<file path="src/rtl/adder_share_arbiter.sv">
// rtl/adder_share_arbiter.sv - round-robin arbiter sharing one look-ahead adder stage
// Issues one tagged operand transfer per cycle and routes each returning sum to its requester.
module adder_share_arbiter #(
  parameter int SIZE              = 8,
  parameter int NUM_REQ           = 4,
  parameter int PASS_THROUGH_SIZE = 16
) (
  input  logic                         clk,
  input  logic                         reset,
  input  logic [NUM_REQ-1:0]           req,
  input  logic [NUM_REQ*SIZE-1:0]      req_a,
  input  logic [NUM_REQ*SIZE-1:0]      req_b,
  input  logic [NUM_REQ-1:0]           req_cin,
  output logic [NUM_REQ-1:0]           grant,
  output logic [NUM_REQ-1:0]           rsp_valid,
  output logic [SIZE-1:0]              rsp_sum,
  output logic                         rsp_carry,
  output logic                         add_load,
  output logic [SIZE-1:0]              add_input_1,
  output logic [SIZE-1:0]              add_input_2,
  output logic                         add_carry_in,
  output logic [PASS_THROUGH_SIZE-1:0] add_passthrough_in,
  input  logic                         add_load_out,
  input  logic [SIZE-1:0]              add_sum,
  input  logic                         add_carry,
  input  logic [PASS_THROUGH_SIZE-1:0] add_passthrough_out,
  input  logic                         flush_req,
  output logic                         flush_done,
  output logic [2:0]                   outstanding,
  output logic                         err
);
  localparam int ID_W = $clog2(NUM_REQ);

  typedef enum logic [1:0] {ST_RUN, ST_DRAIN, ST_IDLE} state_t;

  state_t          state;
  logic [ID_W-1:0] rr_ptr;
  logic [ID_W-1:0] win_id;
  logic [ID_W-1:0] next_ptr;
  logic [ID_W-1:0] ret_id;
  logic            win_found;
  logic            transfer;
  logic            ret_marker;
  logic            ret_id_ok;
  logic            ret_valid;
  logic            ret_bad;
  logic            unused_pt_hi;
  int              scan_idx;

  // Scan requesters starting at the round-robin pointer, wrapping past NUM_REQ-1.
  always_comb begin
    win_found = 1'b0;
    win_id    = '0;
    scan_idx  = 0;
    for (int k = 0; k < NUM_REQ; k++) begin
      scan_idx = int'(rr_ptr) + k;
      if (scan_idx >= NUM_REQ) scan_idx = scan_idx - NUM_REQ;
      if (!win_found && req[ID_W'(scan_idx)]) begin
        win_found = 1'b1;
        win_id    = ID_W'(scan_idx);
      end
    end
  end

  // Grant is forced low while reset is asserted so every output reads zero in reset.
  assign transfer = reset && (state == ST_RUN) && win_found;
  assign grant    = transfer ? (NUM_REQ'(1) << win_id) : '0;
  assign next_ptr = (win_id == ID_W'(NUM_REQ - 1)) ? '0 : win_id + ID_W'(1);

  assign ret_marker   = add_passthrough_out[ID_W];
  assign ret_id       = add_passthrough_out[ID_W-1:0];
  assign unused_pt_hi = ^add_passthrough_out[PASS_THROUGH_SIZE-1:ID_W+1];

  generate
    if (NUM_REQ == (1 << ID_W)) begin : g_id_full
      assign ret_id_ok = 1'b1;
    end else begin : g_id_part
      assign ret_id_ok = (ret_id < ID_W'(NUM_REQ));
    end
  endgenerate

  assign ret_valid = add_load_out && ret_marker && ret_id_ok && (outstanding != 3'd0);
  assign ret_bad   = add_load_out && !ret_valid;

  always_ff @(posedge clk or negedge reset) begin
    if (!reset) begin
      rr_ptr             <= '0;
      add_load           <= 1'b0;
      add_input_1        <= '0;
      add_input_2        <= '0;
      add_carry_in       <= 1'b0;
      add_passthrough_in <= '0;
      rsp_valid          <= '0;
      rsp_sum            <= '0;
      rsp_carry          <= 1'b0;
      outstanding        <= '0;
      err                <= 1'b0;
    end else begin
      add_load <= transfer;
      if (transfer) begin
        add_input_1        <= req_a[int'(win_id)*SIZE +: SIZE];
        add_input_2        <= req_b[int'(win_id)*SIZE +: SIZE];
        add_carry_in       <= req_cin[win_id];
        add_passthrough_in <= PASS_THROUGH_SIZE'({1'b1, win_id});
        rr_ptr             <= next_ptr;
      end
      rsp_valid <= ret_valid ? (NUM_REQ'(1) << ret_id) : '0;
      if (ret_valid) begin
        rsp_sum   <= add_sum;
        rsp_carry <= add_carry;
      end
      if (transfer && !ret_valid) begin
        outstanding <= outstanding + 3'd1;
      end else if (!transfer && ret_valid) begin
        outstanding <= outstanding - 3'd1;
      end
      if (ret_bad) err <= 1'b1;
    end
  end

  // Drain completes only once nothing is in flight and no load is headed into the stage.
  always_ff @(posedge clk or negedge reset) begin
    if (!reset) begin
      state      <= ST_RUN;
      flush_done <= 1'b0;
    end else begin
      case (state)
        ST_RUN: begin
          if (flush_req) state <= ST_DRAIN;
        end
        ST_DRAIN: begin
          if ((outstanding == 3'd0) && !add_load) begin
            state      <= ST_IDLE;
            flush_done <= 1'b1;
          end
        end
        ST_IDLE: begin
          if (!flush_req) begin
            state      <= ST_RUN;
            flush_done <= 1'b0;
          end
        end
        default: begin
          state      <= ST_RUN;
          flush_done <= 1'b0;
        end
      endcase
    end
  end
endmodule

</file>
<file path="config.mk">
export PLATFORM = ihp-sg13g2
export DESIGN_NAME = adder_share_arbiter
export DESIGN_NICKNAME = d
export VERILOG_FILES = /design/src/rtl/adder_share_arbiter.sv
export SDC_FILE = /design/constraint.sdc
export NUM_CORES = 1
export LEC_CHECK = 0
export BUFFER_PORTS_ARGS = -buffer_cell sg13g2_buf_2
export CORE_AREA = 18 18 116 119
export CTS_CLUSTER_DIAMETER = 60
export CTS_CLUSTER_SIZE = 6
export DETAILED_ROUTE_END_ITERATION = 8
export DIE_AREA = 0 0 134 137
export PLACE_DENSITY = 0.81
export SLEW_MARGIN = 20
export SYNTH_ARGS = -nofsm -noshare
export SYNTH_HDL_FRONTEND = slang
export SYNTH_SLANG_ARGS = --single-unit
</file>
<file path="constraint.sdc">
create_clock -name clk -period 1.5 [get_ports clk]
set_clock_uncertainty 0.15 [all_clocks]
set_input_delay 0.3 -clock clk [delete_from_list [all_inputs] [get_ports clk]]
set_output_delay 0.3 -clock clk [all_outputs]
set_load 0.02 [all_outputs]
</file>
==> impl_metrics.ini <==
[sta]
worst_slew_pin_slew_ns = 0.236
fin_crit_sh_pct = 105
slew_headroom_pct = 90.6
rsz0062_at_grt = true
final.setup.tns_ns = -0.211
fmax_ghz = 0.636
drv_slew = 0
hold_viol = 0
drv_fanout = 0
fin_ws_ns = -0.0712
period_needed_ns = 1.57
whs_ns = 0.0472
finalSetupViolCount = 4

[synthesis]
ys_warn_count = 1
seq_area_frac_synth_pct = 48.9
yosysMostFrequentCell = dfrbpq_1
postSynthCellCount = 265
ys_ff_latch = 43
netlist_top_cells_count = dfrbpq_1, inv_1, nor2_1
synth_top_area_share_pct = 48.9
synth_area_sq_mm = 0.00431
synth_cell_type_count = 27
avgSynthCellArea_sq_um = 16.3
synthTopCellsByArea = dfrbpq_1, a221oi_1, mux2_1
synth_top_cell_by_area = dfrbpq_1
ys.flop_type = dfrbpq_1

[worst_setup_path]
path_buf_inv = 4
crit_path_max_incr_delay_ns = 0.21
cp.required_ns = 1.05
worst_path_dominant_cell_family = buffers and inverters
critPathCaptureType = primary output
cp_data_arrival_time_ns = 1.12
startpoint_type = register
cpMaxStageDelayCell = dfrbpq_2
path_cells = nand2_2 -> buf_1 -> a221oi_1 -> buf_2 -> buf_1 -> nor4_2 -> buf_2
critPathMaxFanout = 4
crit_type = register to primary output

[floorplanning]
io_pins = 157
die_width_um = 134
nWellTaps = 0
die_y_um = 137
core_area_sq_mm = 0.00958
start_util_pct = 45.0
die_area_sq_mm = 0.0184
num_rows = 26

[clocking]
cts_sinks = 43
clock_latency_ns = 0.23
cts_buffer_depth = 2
h-tree-depth = 3
root_buffer = buf_4
clk_pin_slew_ns = 0.04
tritoncts = done
cts_made_buffers = 9

[drt]
drtAntennaViolNets = 0
drt_iter0_drc = 205
num_vias = 2494
wl_metal3_um = 5230
topRoutingLayerUsed = Metal4
dr.pass1.iters = 4
wl_metal4_um = 476
vias_per_cell = 5.42
drc = 0
wl_um = 12000
wl_per_cell_um = 26.1
drt-metal2-wl_um = 6290

[global_route]
antenna_found_initial = 0
grt_overflow = 0
grt_pass1_wl_um = 18000
grt_usage_pct = 8.90
grt_max_degree = 9
grt_pass1_vias = 2575

[cells_and_area]
nets = 558
drive_above_1_share_pct = 38.3
fin_util_pct = 64.2
area_delta_synth_final_pct = 42.8
n_antenna_cell = 0

[min_path]
min_path_type = input port to register

[status]
violations = negative setup slack
status = finished, violations left

[pwr]
power_uw = 4650
power.density_mw_per_mm2 = 756
vdd_drop_max_uv = 24200
p_leak_uw = 0.256

[placed_design]
gp_congestion = 0.561
pre_cts_ws_ns = -0.0861
io_buffers = 130
dpl.hpwl_um = 9660

[job]
max_cap_violations = 0
cell usage in the layout, fill, tap and decap left out, drive strengths merged, types with 2 or more instances in the layout:
cell	instances
a21o	3
xnor2	5
nor4	2
nor2b	2
nor3	9
and2	3
a221oi	18
nand2	22
mux2	11
nand2b	3
buf	210
nand4	17
dfrbpq	43
nor2	23
tielo	13
nand3	3
inv	28
a21oi	21
o21ai	21
state kept, by name, indices dropped and copies added (netlist names):
signal	count
add_input_1	8
add_input_2	8
rsp_sum	8
rsp_valid	4
add_passthrough_in	3
outstanding	3
rr_ptr	2
state	2
add_carry_in	1
add_load	1
err	1
flush_done	1
rsp_carry	1
layer usage:
layer,global-route usage (%),up-vias
Metal3,13.4,72
Metal1,-,1332
Metal2,23.2,1090
Metal5,0,-
Metal4,0,0
logic make-up (layout without fill, tap and decap cells):
family                 count (synthesis)  count (layout)  share of synthesized area (%)
AO/OA/AOI/OAI                         63              63                           15.8
XOR/XNOR                               5               5                           1.68
buffers and inverters                 55             238                           11.0
flip-flops                            43              43                           48.9
multiplexers                          11              11                           4.63
other                                  1              13                          0.168
AND/OR/NAND/NOR                       87              87                           17.8
worst reg2reg max path: stages (launching register included):
cell      delay [ns]
dfrbpq_2        0.21
mux2_1          0.17
nand2_2         0.04
buf_1           0.08
and3_2          0.15
buf_8           0.08
buf_4           0.11
buf_8           0.08
o21ai_1         0.06
a221oi_1        0.15
path summary, 6_finish.rpt:
| check | from | to | slack [ns] | cells past startpoint |
|---|---|---|---|---|
| min in group asynchronous | reset | add_input_2[3]$_DFFE_PN0P_ | 0.32 | 2 |
| hold / removal | add_passthrough_out[1] | rsp_valid[1]$_DFF_PN0_ | 0.05 | 2 |
| setup reg to reg | rr_ptr[1]$_DFFE_PN0P_ | add_input_1[7]$_DFFE_PN0P_ | 0.08 | 9 |
| max in group asynchronous | reset | rsp_carry$_DFFE_PN0P_ | 0.34 | 4 |
| setup / recovery | rr_ptr[1]$_DFFE_PN0P_ | grant[3] | -0.07 | 7 |
| hold reg to reg | add_passthrough_in[2]$_DFFE_PN0P_ | add_passthrough_in[2]$_DFFE_PN0P_ | 0.13 | 1 |
per-stage QoR:
stage	std cells	instance area [sq um]
finish	460	6150
global route	460	6150
CTS	460	6050
detailed placement	434	5750
global placement	434	5750
floorplan	277	4420
power by group:
part	internal [uW]	switching, uW
Clock	230	265
Sequential	2150	174
Combinational	867	965
what timing repair did:
item	CTS	global route
setup endpoints to repair	4	21
hold buffers	0	0
gates resized for setup	9	16
setup buffers	12	3
pin swaps	7	4
cell type report:
| class | count | area (sq um) |
|---|---|---|
| Fill cell | 500 | 3420 |
| Sequential cell | 43 | 2110 |
| Timing Repair Buffer | 201 | 1910 |
| Multi-Input combinational cell | 166 | 1750 |
| Clock buffer | 9 | 131 |
| Inverter | 23 | 125 |
| Tie cell | 13 | 94.3 |
| Clock inverter | 5 | 27.2 |
Note: power is estimated with default switching activity, not from simulation.
